<file path="src/rtl/alu_pkg.sv">
// Shared definitions for the multi-cycle ALU execute controller: opcodes,
// flag positions, instruction field positions and the sequencing states.
package alu_pkg;

    localparam int NREGS = 16;
    localparam int AW    = 4;
    localparam int DW    = 16;
    localparam int FW    = 5;

    localparam logic [3:0] OP_NOP  = 4'h0;
    localparam logic [3:0] OP_AND  = 4'h1;
    localparam logic [3:0] OP_OR   = 4'h2;
    localparam logic [3:0] OP_XOR  = 4'h3;
    localparam logic [3:0] OP_LSH  = 4'h4;
    localparam logic [3:0] OP_ADD  = 4'h5;
    localparam logic [3:0] OP_ADDU = 4'h6;
    localparam logic [3:0] OP_ADDC = 4'h7;
    localparam logic [3:0] OP_NOT  = 4'h8;
    localparam logic [3:0] OP_SUB  = 4'h9;
    localparam logic [3:0] OP_SUBC = 4'hA;
    localparam logic [3:0] OP_CMP  = 4'hB;
    localparam logic [3:0] OP_ASHU = 4'hC;
    localparam logic [3:0] OP_MOV  = 4'hD;
    localparam logic [3:0] OP_RSH  = 4'hE;
    localparam logic [3:0] OP_ALSH = 4'hF;

    localparam int FLAG_Z = 4;
    localparam int FLAG_C = 3;
    localparam int FLAG_O = 2;
    localparam int FLAG_L = 1;
    localparam int FLAG_N = 0;

    localparam int OP_MSB     = 15;
    localparam int OP_LSB     = 12;
    localparam int RD_MSB     = 11;
    localparam int RD_LSB     = 8;
    localparam int IMMSEL_BIT = 7;
    localparam int IMM_MSB    = 6;
    localparam int RS_MSB     = 3;

    typedef enum logic [1:0] {
        ST_IDLE = 2'd0,
        ST_READ = 2'd1,
        ST_EXEC = 2'd2,
        ST_WB   = 2'd3
    } state_e;

    // Logical ops and ADDU treat the immediate as unsigned; everything else sign-extends.
    function automatic logic [DW-1:0] extendImm(input logic [3:0] op, input logic [6:0] imm7);
        if (op == OP_ADDU || op == OP_AND || op == OP_OR || op == OP_XOR)
            return {9'b0, imm7};
        return {{9{imm7[6]}}, imm7};
    endfunction

    function automatic logic writesReg(input logic [3:0] op);
        return !(op == OP_NOP || op == OP_CMP);
    endfunction

    function automatic logic updatesCarryOvf(input logic [3:0] op);
        return (op == OP_ADD || op == OP_ADDC || op == OP_SUB || op == OP_SUBC);
    endfunction

endpackage

</file>
<file path="src/rtl/regfile.sv">
// 16x16 register file: two asynchronous read ports, a debug read port and one
// synchronous write port; the whole array clears while rst_n is low.
module regfile
    import alu_pkg::*;
(
    input  logic          clk,
    input  logic          rst_n,
    input  logic [AW-1:0] raddr_a_i,
    output logic [DW-1:0] rdata_a_o,
    input  logic [AW-1:0] raddr_b_i,
    output logic [DW-1:0] rdata_b_o,
    input  logic [AW-1:0] dbg_addr_i,
    output logic [DW-1:0] dbg_data_o,
    input  logic          we_i,
    input  logic [AW-1:0] waddr_i,
    input  logic [DW-1:0] wdata_i
);

    logic [DW-1:0] mem_q [NREGS];

    always_ff @(posedge clk or negedge rst_n) begin
        if (!rst_n) begin
            for (int i = 0; i < NREGS; i++) begin
                mem_q[i] <= '0;
            end
        end else if (we_i) begin
            mem_q[waddr_i] <= wdata_i;
        end
    end

    assign rdata_a_o  = mem_q[raddr_a_i];
    assign rdata_b_o  = mem_q[raddr_b_i];
    assign dbg_data_o = mem_q[dbg_addr_i];

endmodule

</file>
<file path="src/rtl/alu_exec_ctrl.sv">
// Sequences one register/immediate instruction at a time through an external
// combinational ALU: IDLE -> READ -> EXEC -> WB, with writeback and PSR upkeep.
module alu_exec_ctrl
    import alu_pkg::*;
(
    input  logic          clk,
    input  logic          rst_n,
    input  logic          instr_valid,
    input  logic [15:0]   instr,
    output logic          instr_ready,
    output logic [DW-1:0] alu_a,
    output logic [DW-1:0] alu_b,
    output logic [3:0]    alu_op,
    output logic          alu_cin,
    input  logic [DW-1:0] alu_c,
    input  logic [FW-1:0] alu_flags,
    output logic          done,
    output logic [DW-1:0] result,
    output logic [FW-1:0] psr,
    input  logic [AW-1:0] dbg_addr,
    output logic [DW-1:0] dbg_data
);

    state_e        state_q, state_d;
    logic [15:0]   instr_q, instr_d;
    logic [DW-1:0] alu_a_q, alu_a_d;
    logic [DW-1:0] alu_b_q, alu_b_d;
    logic [3:0]    alu_op_q, alu_op_d;
    logic [DW-1:0] alu_res_q, alu_res_d;
    logic [FW-1:0] alu_flags_q, alu_flags_d;
    logic [DW-1:0] result_q, result_d;
    logic [FW-1:0] psr_q, psr_d;
    logic          done_q, done_d;

    logic [3:0]    op;
    logic [AW-1:0] rdest;
    logic [AW-1:0] rsrc;
    logic          immSel;
    logic [6:0]    imm7;
    logic [DW-1:0] rdataA, rdataB;
    logic [DW-1:0] operandA, operandB;
    logic          regWe;
    logic [DW-1:0] wbData;

    assign op     = instr_q[OP_MSB:OP_LSB];
    assign rdest  = instr_q[RD_MSB:RD_LSB];
    assign rsrc   = instr_q[RS_MSB:0];
    assign immSel = instr_q[IMMSEL_BIT];
    assign imm7   = instr_q[IMM_MSB:0];

    regfile u_regfile (
        .clk        (clk),
        .rst_n      (rst_n),
        .raddr_a_i  (rdest),
        .rdata_a_o  (rdataA),
        .raddr_b_i  (rsrc),
        .rdata_b_o  (rdataB),
        .dbg_addr_i (dbg_addr),
        .dbg_data_o (dbg_data),
        .we_i       (regWe),
        .waddr_i    (rdest),
        .wdata_i    (wbData)
    );

    // NOT is unary and operates on operand B, so B is steered onto the A input too.
    assign operandB = immSel ? extendImm(op, imm7) : rdataB;
    assign operandA = (op == OP_NOT) ? operandB : rdataA;

    // MOV bypasses the ALU and writes the operand it was given.
    assign wbData = (alu_op_q == OP_MOV) ? alu_b_q : alu_res_q;
    assign regWe  = (state_q == ST_WB) && writesReg(op);

    always_ff @(posedge clk or negedge rst_n) begin
        if (!rst_n) begin
            state_q     <= ST_IDLE;
            instr_q     <= '0;
            alu_a_q     <= '0;
            alu_b_q     <= '0;
            alu_op_q    <= OP_NOP;
            alu_res_q   <= '0;
            alu_flags_q <= '0;
            result_q    <= '0;
            psr_q       <= '0;
            done_q      <= 1'b0;
        end else begin
            state_q     <= state_d;
            instr_q     <= instr_d;
            alu_a_q     <= alu_a_d;
            alu_b_q     <= alu_b_d;
            alu_op_q    <= alu_op_d;
            alu_res_q   <= alu_res_d;
            alu_flags_q <= alu_flags_d;
            result_q    <= result_d;
            psr_q       <= psr_d;
            done_q      <= done_d;
        end
    end

    always_comb begin
        state_d     = state_q;
        instr_d     = instr_q;
        alu_a_d     = alu_a_q;
        alu_b_d     = alu_b_q;
        alu_op_d    = alu_op_q;
        alu_res_d   = alu_res_q;
        alu_flags_d = alu_flags_q;
        result_d    = result_q;
        psr_d       = psr_q;
        done_d      = 1'b0;

        unique case (state_q)
            ST_IDLE: begin
                if (instr_valid) begin
                    instr_d = instr;
                    state_d = ST_READ;
                end
            end
            ST_READ: begin
                alu_a_d  = operandA;
                alu_b_d  = operandB;
                alu_op_d = op;
                state_d  = ST_EXEC;
            end
            ST_EXEC: begin
                alu_res_d   = alu_c;
                alu_flags_d = alu_flags;
                state_d     = ST_WB;
            end
            ST_WB: begin
                result_d = writesReg(op) ? wbData : alu_res_q;
                done_d   = 1'b1;
                if (updatesCarryOvf(op)) begin
                    psr_d[FLAG_C] = alu_flags_q[FLAG_C];
                    psr_d[FLAG_O] = alu_flags_q[FLAG_O];
                end
                if (op == OP_CMP) begin
                    psr_d[FLAG_Z] = alu_flags_q[FLAG_Z];
                    psr_d[FLAG_L] = alu_flags_q[FLAG_L];
                    psr_d[FLAG_N] = alu_flags_q[FLAG_N];
                end
                state_d = ST_IDLE;
            end
            default: state_d = ST_IDLE;
        endcase
    end

    assign instr_ready = (state_q == ST_IDLE);
    assign alu_a       = alu_a_q;
    assign alu_b       = alu_b_q;
    assign alu_op      = alu_op_q;
    assign alu_cin     = psr_q[FLAG_C];
    assign done        = done_q;
    assign result      = result_q;
    assign psr         = psr_q;

endmodule

</file>
<file path="config.mk">
export PLATFORM = asap7
export DESIGN_NAME = alu_exec_ctrl
export DESIGN_NICKNAME = d
export VERILOG_FILES = /design/src/rtl/alu_pkg.sv /design/src/rtl/regfile.sv /design/src/rtl/alu_exec_ctrl.sv
export SDC_FILE = /design/constraint.sdc
export NUM_CORES = 1
export LEC_CHECK = 0
export BUFFER_PORTS_ARGS = -buffer_cell BUFx2_ASAP7_75t_R
export CAP_MARGIN = 0
export CORE_UTILIZATION = 55
export CORNER = BC
export CTS_CLUSTER_DIAMETER = 10
export DETAILED_ROUTE_END_ITERATION = 8
export PLACE_DENSITY = 0.73
export SLEW_MARGIN = 10
export SYNTH_ARGS = -nofsm -noshare
export SYNTH_HDL_FRONTEND = slang
export SYNTH_SLANG_ARGS = --single-unit
export TNS_END_PERCENT = 10
</file>
<file path="constraint.sdc">
# times in ps, capacitances in fF
create_clock -name clk -period 310 [get_ports clk]
set_input_delay 31 -clock clk [delete_from_list [all_inputs] [get_ports clk]]
set_output_delay 31 -clock clk [all_outputs]
set_load 2 [all_outputs]
</file>
<file path="asap7_excerpts/config.mk">
# Some lines of asap7/config.mk
# The design's config.mk overrides what is set with ?=.
export DONT_USE_CELLS          = *x1p*_ASAP7* *xp*_ASAP7*
export DONT_USE_CELLS          += SDF* ICG*
export IO_PLACER_H             ?= M4
export IO_PLACER_V             ?= M5
export MIN_ROUTING_LAYER       ?= M2
export MIN_CLK_ROUTING_LAYER   ?= M4
export MAX_ROUTING_LAYER       ?= M7
</file>
<file path="asap7_excerpts/tech.lef">
# Some lines of asap7/lef/asap7_tech_1x_201209.lef
LAYER M1
  TYPE ROUTING ;
  DIRECTION VERTICAL ;
  PITCH 0.036 ;
  WIDTH 0.018 ;
END M1
LAYER M2
  TYPE ROUTING ;
  DIRECTION HORIZONTAL ;
  WIDTH 0.018 ;
  PITCH 0.045 0.036 ;
END M2
LAYER M3
  TYPE ROUTING ;
  DIRECTION VERTICAL ;
  PITCH 0.036 ;
  WIDTH 0.018 ;
END M3
LAYER M4
  TYPE ROUTING ;
  DIRECTION HORIZONTAL ;
  PITCH 0.048 ;
  WIDTH 0.024 ;
END M4
LAYER M5
  TYPE ROUTING ;
  DIRECTION VERTICAL ;
  PITCH 0.048 ;
  WIDTH 0.024 ;
END M5
LAYER M6
  TYPE ROUTING ;
  DIRECTION HORIZONTAL ;
  PITCH 0.064 ;
  WIDTH 0.032 ;
END M6
LAYER M7
  TYPE ROUTING ;
  DIRECTION VERTICAL ;
  PITCH 0.064 ;
  WIDTH 0.032 ;
  TYPE ROUTING ;
  DIRECTION VERTICAL ;
END M7
# Some lines of asap7/lef/asap7sc7p5t_28_R_1x_220121a.lef
SITE asap7sc7p5t
  CLASS CORE ;
  SIZE 0.054 BY 0.270 ;
END asap7sc7p5t
</file>
<file path="asap7_excerpts/setRC.tcl">
# Some lines of asap7/setRC.tcl
# Resistance in kohm and capacitance in fF, per um of wire. Final timing uses extracted values instead.
set_layer_rc -layer M2 -resistance 4.62311E-02 -capacitance 1.84542E-01
set_layer_rc -layer M3 -resistance 3.63251E-02 -capacitance 1.53955E-01
set_layer_rc -layer M4 -resistance 2.03083E-02 -capacitance 1.89434E-01
set_layer_rc -layer M5 -resistance 1.93005E-02 -capacitance 1.71593E-01
set_layer_rc -layer M6 -resistance 1.18619E-02 -capacitance 1.76146E-01
set_layer_rc -layer M7 -resistance 1.25311E-02 -capacitance 1.47030E-01
set_wire_rc -signal -resistance 3.23151E-02 -capacitance 1.73323E-01
set_wire_rc -clock -resistance 5.13971E-02 -capacitance 1.44549E-01
</file>
<file path="asap7_excerpts/cells.lib">
/* An excerpt, not the whole library; the values are those that the flow read. It holds, for a
   selection of cell families, the type with the most total area after synthesis of the first run.
   It also covers part of the worst setup path after synthesis of the first run. Delay tables are
   given for some arcs of that path. Units and nominal conditions, the same in each file, are given
   once. Other cells, attributes and tables are omitted. */
/* asap7/lib/NLDM/asap7sc7p5t_AO_RVT_FF_nldm_211120.lib.gz */
library (asap7sc7p5t_AO_RVT_FF_nldm_211120) {
  delay_model : table_lookup;
  capacitive_load_unit (1,ff);
  leakage_power_unit : "1pW";
  time_unit : "1ps";
  voltage_unit : "1V";
  nom_temperature : 0;
  nom_voltage : 0.77;
  operating_conditions (PVT_0P77V_0C) {
    process : 1;
    temperature : 0;
    voltage : 0.77;
  }
  lu_table_template (delay_template_7x7_x1) {
    variable_1 : input_net_transition;
    variable_2 : total_output_net_capacitance;
  }
  cell (AO21x1_ASAP7_75t_R) {
    area : 0.08748;
    leakage_power () {
      value : 82.0151;
    }
    pin (Y) {
      direction : output;
      function : "(A1 * A2) + (B)";
      timing () {
        related_pin : "A2";
        timing_sense : positive_unate;
        timing_type : combinational;
        cell_fall (delay_template_7x7_x1) {
          index_1 ("5, 10, 20, 40, 80, 160, 320");
          index_2 ("0.72, 1.44, 2.88, 5.76, 11.52, 23.04, 46.08");
          values ( \
            "13.5205, 15.6911, 19.4653, 26.3651, 39.7711, 66.3741, 119.53", \
            "14.8948, 17.0571, 20.8193, 27.7271, 41.1169, 67.7302, 120.902", \
            "17.4909, 19.6835, 23.4778, 30.3877, 43.7983, 70.4115, 123.585", \
            "21.1703, 23.4258, 27.2584, 34.3194, 47.8001, 74.4034, 127.569", \
            "26.5069, 28.8672, 32.8303, 39.9146, 53.4545, 80.2446, 133.423", \
            "34.1768, 36.7735, 40.9373, 48.097, 61.5962, 88.3598, 141.811", \
            "45.7735, 48.6897, 53.2838, 60.7222, 74.4077, 100.927, 154.238" \
          );
        }
      }
    }
    pin (A1) {
      direction : input;
      capacitance : 0.620008;
      rise_capacitance : 0.620008;
      fall_capacitance : 0.611597;
    }
    pin (A2) {
      direction : input;
      capacitance : 0.634173;
      rise_capacitance : 0.634173;
      fall_capacitance : 0.634001;
    }
    pin (B) {
      direction : input;
      capacitance : 0.634463;
      rise_capacitance : 0.626818;
      fall_capacitance : 0.634463;
    }
  }
}
/* asap7/lib/NLDM/asap7sc7p5t_INVBUF_RVT_FF_nldm_220122.lib.gz */
library (asap7sc7p5t_INVBUF_RVT_FF_nldm_211120) {
  lu_table_template (delay_template_7x7_x1) {
    variable_1 : input_net_transition;
    variable_2 : total_output_net_capacitance;
  }
  cell (BUFx2_ASAP7_75t_R) {
    area : 0.0729;
    pin (Y) {
      direction : output;
      function : "A";
      timing () {
        related_pin : "A";
        timing_sense : positive_unate;
        timing_type : combinational;
        cell_fall (delay_template_7x7_x1) {
          index_1 ("5, 10, 20, 40, 80, 160, 320");
          index_2 ("1.44, 2.88, 5.76, 11.52, 23.04, 46.08, 92.16");
          values ( \
            "13.3951, 15.6055, 19.421, 26.363, 39.8217, 66.6058, 120.096", \
            "15.033, 17.2451, 21.0313, 27.9712, 41.4448, 68.2199, 121.71", \
            "18.1586, 20.3794, 24.1683, 31.066, 44.5322, 71.325, 124.821", \
            "22.9131, 25.2633, 29.1814, 36.1697, 49.6531, 76.4239, 129.922", \
            "29.5341, 32.0679, 36.0939, 43.2757, 56.7233, 83.4518, 136.725", \
            "38.7051, 41.5085, 45.8997, 53.2235, 66.7106, 93.3994, 146.873", \
            "51.8613, 55.0698, 59.9474, 67.7138, 81.4166, 108.192, 161.789" \
          );
        }
      }
    }
    pin (A) {
      direction : input;
      capacitance : 0.577042;
      rise_capacitance : 0.577042;
      fall_capacitance : 0.576706;
    }
  }
}
/* asap7/lib/NLDM/asap7sc7p5t_SIMPLE_RVT_FF_nldm_211120.lib.gz */
library (asap7sc7p5t_SIMPLE_RVT_FF_nldm_250407) {
  cell (NAND2x1_ASAP7_75t_R) {
    area : 0.08748;
    cell_leakage_power : 73.0228;
    leakage_power () {
      value : 73.0228;
    }
    pin (Y) {
      direction : output;
      function : "(!A) + (!B)";
    }
    pin (A) {
      direction : input;
      capacitance : 1.07898;
      rise_capacitance : 1.07898;
      fall_capacitance : 1.04531;
    }
    pin (B) {
      direction : input;
      capacitance : 1.08055;
      rise_capacitance : 1.07894;
      fall_capacitance : 1.08055;
    }
  }
}
/* asap7/lib/NLDM/asap7sc7p5t_SEQ_RVT_FF_nldm_220123.lib */
library (asap7sc7p5t_SEQ_RVT_FF_nldm_220123) {
  cell (DFFASRHQNx1_ASAP7_75t_R) {
    area : 0.37908;
    leakage_power () {
      value : 190.671;
    }
    pin (QN) {
      direction : output;
      function : "IQN";
    }
    pin (CLK) {
      direction : input;
      capacitance : 0.503152;
      rise_capacitance : 0.503152;
      fall_capacitance : 0.502958;
    }
    pin (D) {
      direction : input;
      capacitance : 0.623429;
      rise_capacitance : 0.623429;
      fall_capacitance : 0.620511;
    }
    pin (RESETN) {
      direction : input;
      capacitance : 0.802909;
      rise_capacitance : 0.802909;
      fall_capacitance : 0.800303;
    }
    pin (SETN) {
      direction : input;
      capacitance : 1.16446;
      rise_capacitance : 1.16211;
      fall_capacitance : 1.16446;
    }
    ff (IQN,IQNN) {
      clear : "!SETN";
      clocked_on : "CLK";
      next_state : "!D";
      preset : "!RESETN";
    }
  }
}
</file>
# --- Use of the excerpt's cells after synthesis of the first run ---
synth_cell_usage:
  columns: ["lib_cell", "n", "area_um2"]
  rows:
  - ["DFFASRHQNx1", 353, 133.815]
  - ["AO21x1", 431, 37.704]
  - ["NAND2x1", 399, 34.905]
  - ["BUFx2", 183, 13.341]
  - ["other types (37)", 1411, 130.666]
  - ["total", 2777, 350.430]

# --- Cell delays on the worst setup path before layout of the first run ---
# Ideal clock, no wire load.
synth_path_start:
  path_kind: "in2out"
  port_arrival_ps: 31.0
synth_arcs:
  columns: ["lib_cell", "arc", "edges", "in_slew_ps", "load_fF", "cell_delay_ps", "out_arrival_ps"]
  rows:
  - ["BUFx2", "A->Y", "fall->fall", 0.0, 3.68, 15.0, 46.0]
  - ["BUFx3", "A->Y", "fall->fall", 12.3, 5.77, 18.8, 64.9]
  - ["BUFx2", "A->Y", "fall->fall", 12.8, 9.79, 26.8, 91.6]
  - ["BUFx2", "A->Y", "fall->fall", 27.0, 6.08, 26.3, 118.0]
  - ["BUFx2", "A->Y", "fall->fall", 18.5, 6.12, 24.1, 142.1]
  - ["AO21x1", "A1->Y", "fall->fall", 18.3, 0.63, 17.9, 159.9]
  - ["AO21x1", "A2->Y", "fall->fall", 7.0, 0.63, 13.8, 173.7]
  - ["AO21x1", "A2->Y", "fall->fall", 7.0, 2.00, 17.7, 191.5]
synth_capture:
  arrival_time_ps: 191.5
  required_ps: 279.0
  slack_ps: 87.5

==> results of run 1 <==
## power groups by stage
stage	registers, mW	logic (mW)	clock network, mW
after floorplan	3.51	6.42	0
after global placement	3.67	7.33	0
after detailed placement	3.68	7.39	0
after CTS	3.65	7.57	1.63
after global routing	3.71	7.92	1.68
final	3.67	7.74	1.64
## how the worst max path moves through the flow
stage                               from                  end  cells past startpoint
finish                       instr_q[12]  u_regfile.mem_q[28]                      6
global route        u_regfile.mem_q[108]         dbg_data[12]                      6
CTS                 u_regfile.mem_q[108]         dbg_data[12]                      6
detailed placement           instr_q[12]  u_regfile.mem_q[31]                      6
global placement             instr_q[12]  u_regfile.mem_q[31]                      6
floorplan                    dbg_addr[0]         dbg_data[13]                      8
## cell type report
type | count | area [um^2]
inverters | 281 | 12.4
tie cells | 353 | 15.4
multi-input cells | 1890 | 184
fillers | 3229 | 236
repair buffers | 374 | 31.1
clock buffers | 34 | 9.16
well taps | 233 | 6.79
clock inverters | 14 | 2.97
flip-flops and latches | 353 | 134
## metal layers
layer | up-vias | part of all wire (%) | GRT usage [%]
M7 | - | 0.053 | 0.0906
M6 | 2 | 0.053 | 0
M5 | 8 | 4.2 | 4.43
M4 | 380 | 18 | 5.57
M3 | 3327 | 49 | 37.1
M2 | 16400 | 28 | 40.2
M1 | 10100 | - | -
## synth_stat cells (3+ instances only)
cell type and number:
AND3x2 3, INVx1 277, NAND2x1 399, DFFASRHQNx1 353, AND3x1 36, AO33x2 4
AND3x4 3, BUFx4f 4, OAI21x1 3, AOI221x1 5, OA211x2 299, AND2x2 65
OR4x1 17, BUFx6f 14, AOI22x1 17, AOI21x1 5, NOR2x1 176, NAND2x2 5
AO32x1 9, BUFx2 183, OR2x2 5, AO21x1 431, OA21x2 300, AO221x1 10
BUFx3 51, OR3x1 73, AO211x2 3, AO22x1 8
## through the flow
stage          area (um^2)  setup slack [ps]  util [%]  std cells
2_1_floorplan          366              87.5         -       3129
4_1_cts                396              13.2      62.6       3532
5_1_grt                396              8.03      62.6       3532
6_report               396              6.54      62.6       3532
3_5_place_dp           372              33.4      58.9       3332
3_3_place_gp           372              34.0      58.9       3332
## logic make-up (layout without fill, tap and decap cells)
group,after synthesis,in the layout,share of synthesized area (%)
buf+inv,533,703,9.33
xor+xnor,1,1,0.0458
flops,353,353,38.2
other cells,1,353,0.0125
simple gates,787,787,20.0
compound gates,1102,1102,32.5
## worst min-delay path, delay by kind of cell
| kind | cells | cell delay, ps |
|---|---|---|
| AOI/OAI and AO/OA | 1 | 14 |
| buffers and inverters | 4 | 49 |
## timing repair
| action | 4_1_cts | 5_1_grt |
|---|---|---|
| setup endpoints to repair | 0 | 0 |
| endpoints found under the hold margin | 127 | 0 |
| hold buffers | 152 | 0 |
## sequential cells by signal (all words and copies together), names as in the netlist
register	flops
alu_flags_q	5
done	1
state_q	2
alu_op	4
alu_res_q	16
alu_a	16
u_regfile.mem_q	256
psr	5
instr_q	16
alu_b	16
result	16
==> impl_metrics.yaml, run 1 <==
run_status:
  status: "complete, no violations"
route:
  routed-wl-m3_mm: 5.52
  drt-m2-wl_mm: 3.21
  num_vias: 30200
  m4WireLength_mm: 2.07
  remaining_drc_errors: 0
  wl_mm: 11.3
  drtAntennaViolNets: 0
  post_drt_wl_per_cell_um: 3.20
  via_per_inst: 8.56
  drt_iter0_drc: 916
  drt_first_pass_iters: 4
pwr:
  seq_power_share_pct: 28.1
  ir_drop_v: 0.0104
  power_mw: 13.1
  p_switching_mw: 5.69
  p_comb_share_pct: 59.3
  power_leakage_nw: 210
  power_density_nw_per_um2: 33000
  p_int_mw: 7.36
  clock_power_share_pct: 12.6
  swShare_pct: 43.6
critical_path:
  worst-setup-path-type: "reg2reg"
  worst-r2r-setup-slack_ps: 7
  crit_buf_inv: 1
  critPathTopFamily: "simple AND/OR/NAND/NOR gates"
  worstSetupStartpointType: "flip-flop"
  slowest_stage: "DFFASRHQNx1"
  slowest_delay_ps: 67
  reg2regPathDepth: 6
  r2r_end: "u_regfile.mem_q[28]"
  worstPathCellList: "OR3x1, AO21x1, AND3x4, BUFx6f, NAND2x2, OA21x2"
  r2r_start: "instr_q[12]"
  crit_path_end_kind: "flip-flop"
  worstPathMaxFanout: 21
  critical_path_required_ps: 367
  cp_data_arrival_time_ps: 360
synthesis:
  ys_seq_area_share_pct: 38.2
  synth_top_area_share_pct: 38.2
  ys.flop_type: "DFFASRHQNx1"
  synth_cells: 2777
  postSynthAreaPerCell_um2: 0.126
  synth-seq-cells: 353
  synth_top_cell_by_area: "DFFASRHQNx1"
  yosysWarnings: 1
  synth_cell_types: 41
  async_flop_share_pct: 100
  synth.area.top_cells: "DFFASRHQNx1 38%, AO21x1 11%, NAND2x1 10%, OA211x2 10%, OA21x2 8.7%"
  syn_area_um2: 350
sta:
  finalClockSkew_ps: 10.8
  slew_violations: 0
  rsz0062_at_grt: "false"
  setup_viol: 0
  fin_worst_hold_slack_ps: 2.36
  layout_min_cycle_time_ps: 303
  min_period_over_period_pct: 97.9
  worst_pin_slew_ps: 224
  max-slew-margin-rel_pct: 29.9
  timing.fmax_mhz: 3300
  hold_violations: 0
  tns_ps: 0
clock_network:
  cts_root_buf: "BUFx8"
  cts-buffers-inserted: 26
  cts_setup_buffers: 0
  htreeDepth: 1
  worstSkewPairLatency_ps: 78
  cts_resized: 0
  clock_sinks: 353
  clk_pin_slew_ps: 17
  cts_tree: "built"
  clk_path_buf_depth: 3
layout:
  mostFrequentLayoutCells: "431 x AO21x1, 399 x NAND2x1, 353 x DFFASRHQNx1, 353 x TIEHIx1, 300 x OA21x2"
  final_layout_size_suffix_gt1_share_pct: 33.9
  syn2layout_area_growth_pct: 12.9
  fin_nets: 3323
  final_common_cell: "AO21x1"
  diodes: 0
worst_hold_path:
  hold_end: "alu_res_q[14]"
  whs_path_depth: 5
  hp-class: "in2reg"
  holdCritStartpoint: "alu_c[14]"
place:
  gp_congestion: 0.629
  dp_hpwl_mm: 7.28
  place.port_buffers: 119
floorplan:
  die_area_um2: 742
  die_w_um: 27.2
  die_height_um: 27.2
  rows: 93
  initial_core_util_pct: 55.5
  fp.coreArea_um2: 632
  io_pins: 120
global_routing:
  grt.overflow.total: 0
  grt_pass1_vias: 26100
  track_usage_pct: 17.8
  grt_max_degree: 106
  grt_pass1_wl_mm: 16.1
run:
  cap_violations: 0
Note: power is estimated with default switching activity, not from simulation.
==> inputs of run 2 (changes only) <==
- SETUP_SLACK_MARGIN: unset -> 30.0
==> run 2 against run 1 <==
  * Count of clock-buffer cells in the layout unchanged
  * Clock power about the same
  * Clock skew increased by 1.4 ps
  * Critical endpoint is now alu_a[9]
==> impl_metrics.yaml, run 2 (same netlist as run 1, synthesis figures left out) <==
pwr:
  power_mw: 13.1
  power_leakage_nw: 213
  power_density_nw_per_um2: 33000
  ir_drop_v: 0.0102
route:
  wl_mm: 11.4
  post_drt_wl_per_cell_um: 3.22
  drtAntennaViolNets: 0
  drt_iter0_drc: 948
  via_per_inst: 8.65
  num_vias: 30800
  drt_first_pass_iters: 4
  remaining_drc_errors: 0
floorplan:
  die_w_um: 27.2
  io_pins: 120
  die_height_um: 27.2
  rows: 93
  initial_core_util_pct: 55.5
  fp.coreArea_um2: 632
  die_area_um2: 742
clock_network:
  cts-buffers-inserted: 26
  worstSkewPairLatency_ps: 80
  clk_pin_slew_ps: 16
  clk_path_buf_depth: 3
  clock_sinks: 353
  cts_root_buf: "BUFx8"
  cts_tree: "built"
  htreeDepth: 1
critical_path:
  cp_data_arrival_time_ps: 365
  worst-setup-path-type: "reg2reg"
  cp_common_cell: "OA211x2"
  crit_buf_inv: 1
  worst-r2r-setup-slack_ps: 12
  slowest_delay_ps: 67
  r2r_start: "instr_q[0]"
  crit_start: "instr_q[0]"
  worstSetupStartpointType: "flip-flop"
  worstPathMaxFanout: 46
  worstPathCellList: "BUFx6f, OA211x2, OR3x1, AO33x2, OA211x2, AO21x1"
  slowest_stage: "DFFASRHQNx1"
  critPathTopFamily: "compound AO/OA/AOI/OAI gates"
  crit_path_end_kind: "flip-flop"
  critical_path_required_ps: 377
global_routing:
  grt_pass1_vias: 26100
  grt.overflow.total: 0
  grt_max_degree: 106
  grt_pass1_wl_mm: 16.1
  track_usage_pct: 17.8
place:
  dp_slack_ps: 33.4
  gp_congestion: 0.629
  dp_hpwl_mm: 7.28
  place.port_buffers: 119
  post-place-cells: 3332
  placed_area_um2: 372
sta:
  rsz0062_at_grt: "true"
  fin_ws_ps: 12.0
  worst_pin_slew_ps: 217
  min_period_over_period_pct: 96.1
  tns_ps: 0
  timing.fmax_mhz: 3360
  fin_worst_hold_slack_ps: 3.30
  hold_violations: 0
  slew_violations: 0
  finalClockSkew_ps: 12.1
  layout_min_cycle_time_ps: 298
  max-slew-margin-rel_pct: 32.2
  setup_viol: 0
layout:
  final_layout_size_suffix_gt1_share_pct: 34.4
  diodes: 0
  mostFrequentLayoutCells: "430 x AO21x1, 399 x NAND2x1, 353 x DFFASRHQNx1, 353 x TIEHIx1, 300 x OA21x2"
  largest_reg_flops: 256
  utilization_pct: 63.0
  syn2layout_area_growth_pct: 13.6
  largest-register: "u_regfile.mem_q"
  final_area_um2: 398
  fin_nets: 3346
  fillers: 3203
  final_common_cell: "AO21x1"
  stdcell_count: 3555
run:
  cap_violations: 0
worst_hold_path:
  hp-class: "in2reg"
  holdCritStartpoint: "alu_c[14]"
run_status:
  status: "complete, no violations"
## run 2: where the power goes
| part | leakage [nW] | internal (mW) | switching (mW) | total, mW |
|---|---|---|---|---|
| clock | 10.5 | 0.875 | 0.770 | 1.64 |
| combinational | 163 | 3.78 | 4.06 | 7.84 |
| sequential | 39.2 | 2.75 | 0.897 | 3.65 |
## run 2: layout make-up
cell class / count / area [um^2] / share of cell area [%]
Clock buffer: 34 / 9.16 / 2.30
Clock inverter: 14 / 2.97 / 0.747
Inverter: 281 / 12.4 / 3.11
Multi-Input combinational cell: 1892 / 184 / 46.3
Sequential cell: 353 / 134 / 33.6
Tap cell: 233 / 6.79 / 1.71
Tie cell: 353 / 15.4 / 3.88
Timing Repair Buffer: 395 / 33.3 / 8.37
## run 2: worst paths after layout
path,endpoint,depth (start not counted)
setup / recovery,alu_a[9],6
hold / removal,alu_res_q[14],5
setup reg to reg,alu_a[9],6
hold reg to reg,alu_b[7],1
max in group asynchronous,u_regfile.mem_q[123],5
min in group asynchronous,alu_a[8],4
## run 2: what timing repair did
item,CTS,global route
setup endpoints to repair,139,167
resized for setup,1,3
setup buffers,5,16
pin swaps,1,9
hold endpoints to repair,127,0
gates cloned,0,2
hold buffers,152,0
## run 2: tightest hold or removal path: stages
cell	delay, ps
BUFx2	11
BUFx2	13
BUFx2	12
AO21x1	14
BUFx2	13
## run 2: metal layers
| layer | wire length [um] | part of all wire [%] | global-route usage [%] |
|---|---|---|---|
| M7 | 6 | 0.052 | 0.0906 |
| M6 | 27 | 0.24 | 0 |
| M5 | 483 | 4.2 | 4.31 |
| M4 | 2060 | 18 | 5.56 |
| M3 | 5590 | 49 | 37.2 |
| M2 | 3260 | 29 | 40.1 |
==> inputs of run 3 (changes only) <==
- REMOVE_ABC_BUFFERS: unset -> 1
- SLEW_MARGIN: 10 -> 20
==> run 3 against run 2 <==
  * Sequential power barely moved
  * Routed wire length fell by 5.5%
  * Sequential cell count did not move
  * Critical path type is now in2out
  * Largest power group unchanged
  * Highest routed layer is now M6
==> impl_metrics.yaml, run 3 (same netlist as run 1, synthesis figures left out) <==
clock_network:
  cts_root_buf: "BUFx8"
  clock_sinks: 353
  cts-buffers-inserted: 25
  clk_pin_slew_ps: 15
  clk_path_buf_depth: 3
  cts_tree: "built"
  worstSkewPairLatency_ps: 77
  htreeDepth: 1
sta:
  hold_violations: 0
  max-slew-margin-rel_pct: 37.2
  timing.fmax_mhz: 3500
  setup_viol: 0
  fin_worst_hold_slack_ps: 1.73
  rsz0062_at_grt: "true"
  min_period_over_period_pct: 92.1
  worst_pin_slew_ps: 201
  tns_ps: 0
  slew_violations: 0
  layout_min_cycle_time_ps: 285
  finalClockSkew_ps: 10.3
floorplan:
  io_pins: 120
  fp.coreArea_um2: 632
  die_w_um: 27.2
  initial_core_util_pct: 55.5
  die_area_um2: 742
  rows: 93
  die_height_um: 27.2
critical_path:
  worstSetupStartpointType: "input pin"
  r2r_start: "instr_q[8]"
  r2r_end: "u_regfile.mem_q[13]"
  worst-setup-path-type: "in2out"
  reg2regPathDepth: 5
  worstPathMaxFanout: 42
  cp_data_arrival_time_ps: 254
  worst-r2r-setup-slack_ps: 25
  critical_path_required_ps: 279
  crit_path_end_kind: "output pin"
global_routing:
  grt.overflow.total: 0
  grt_max_degree: 64
  grt_pass1_vias: 25800
  grt_pass1_wl_mm: 15.5
  track_usage_pct: 17.0
layout:
  largest-register: "u_regfile.mem_q"
  syn2layout_area_growth_pct: 13.1
  final_layout_size_suffix_gt1_share_pct: 33.7
  regArea_um2: 134
  final_common_cell: "AO21x1"
  fin_nets: 3311
  stdcell_count: 3518
  diodes: 0
  fillers: 3303
  largest_reg_flops: 256
  mostFrequentLayoutCells: "431 x AO21x1, 398 x NAND2x1, 353 x DFFASRHQNx1, 353 x TIEHIx1, 300 x OA21x2"
  multiInputGateArea_um2: 184
pwr:
  power_leakage_nw: 211
  power_density_nw_per_um2: 32700
  ir_drop_v: 0.00962
route:
  post_drt_wl_per_cell_um: 3.07
  remaining_drc_errors: 0
  drtAntennaViolNets: 0
  num_vias: 30100
  wl_mm: 10.8
  via_per_inst: 8.55
  drt_first_pass_iters: 4
  drt_iter0_drc: 889
place:
  post-place-cells: 3346
  place.port_buffers: 119
  dp_hpwl_mm: 6.95
  gp_congestion: 0.637
run_status:
  status: "complete, no violations"
worst_hold_path:
  holdCritStartpoint: "alu_c[5]"
  whs_path_depth: 5
  hold_end: "alu_res_q[5]"
  hp-class: "in2reg"
run:
  cap_violations: 0
-- run 3: worst max-delay path by stage --
stage / end / slack, ps / depth (start not counted) / startpoint
after floorplan: u_regfile.mem_q[207] / -829 / 3 / instr_q[9]
after global placement: dbg_data[2] / 28 / 9 / dbg_addr[1]
after detailed placement: dbg_data[2] / 28 / 9 / dbg_addr[1]
after CTS: dbg_data[1] / 29 / 6 / u_regfile.mem_q[97]
after global routing: dbg_data[2] / 22 / 9 / dbg_addr[1]
final: dbg_data[0] / 25 / 7 / dbg_addr[0]
-- run 3: layout make-up --
type                    instances  area share, %
well taps                     233           1.71
clock buffers                  29           2.13
tie cells                     353           3.90
multi-input cells            1890           46.4
clock inverters                16           1.17
flip-flops and latches        353           33.8
repair buffers                363           7.80
inverters                     281           3.12
-- run 3: metrics by stage --
step	setup slack, ps	power [mW]	utilization [%]	area, um^2
2_1_floorplan	-829	9.69	-	346
3_5_place_dp	28.1	11.0	59.1	374
4_1_cts	29.4	12.8	62.6	396
5_1_grt	22.0	13.2	62.7	396
6_report	24.5	12.9	62.7	396
3_3_place_gp	27.7	11.0	59.1	374
-- run 3: timing repair --
| action | in CTS | in global routing |
|---|---|---|
| setup buffers | 0 | 4 |
| hold buffers | 123 | 0 |
| endpoints found under the setup margin | 2 | 54 |
| pin swaps | 0 | 1 |
| resized for setup | 1 | 2 |
| endpoints found under the hold margin | 141 | 0 |
-- run 3: metal layers --
metal	up-vias	track usage (%)	wire length (um)
M1	10100	-	-
M7	-	0	0
M2	16400	39.4	3200
M4	380	5.31	1970
M6	0	0	3
M5	5	3.80	406
M3	3204	34.8	5230
-- run 3: critical path, stage by stage --
cell and delay, ps:
BUFx4 30, BUFx24 36, OA211x2 42, OR3x1 21, AND3x1 13, AO21x1 19
BUFx2 18
-- run 3: report_power, final --
part | switching (mW) | total [mW] | internal (mW)
combinational | 3.93 | 7.68 | 3.75
clock | 0.785 | 1.62 | 0.838
sequential | 0.893 | 3.65 | 2.75
total | 5.60 | 12.9 | 7.34
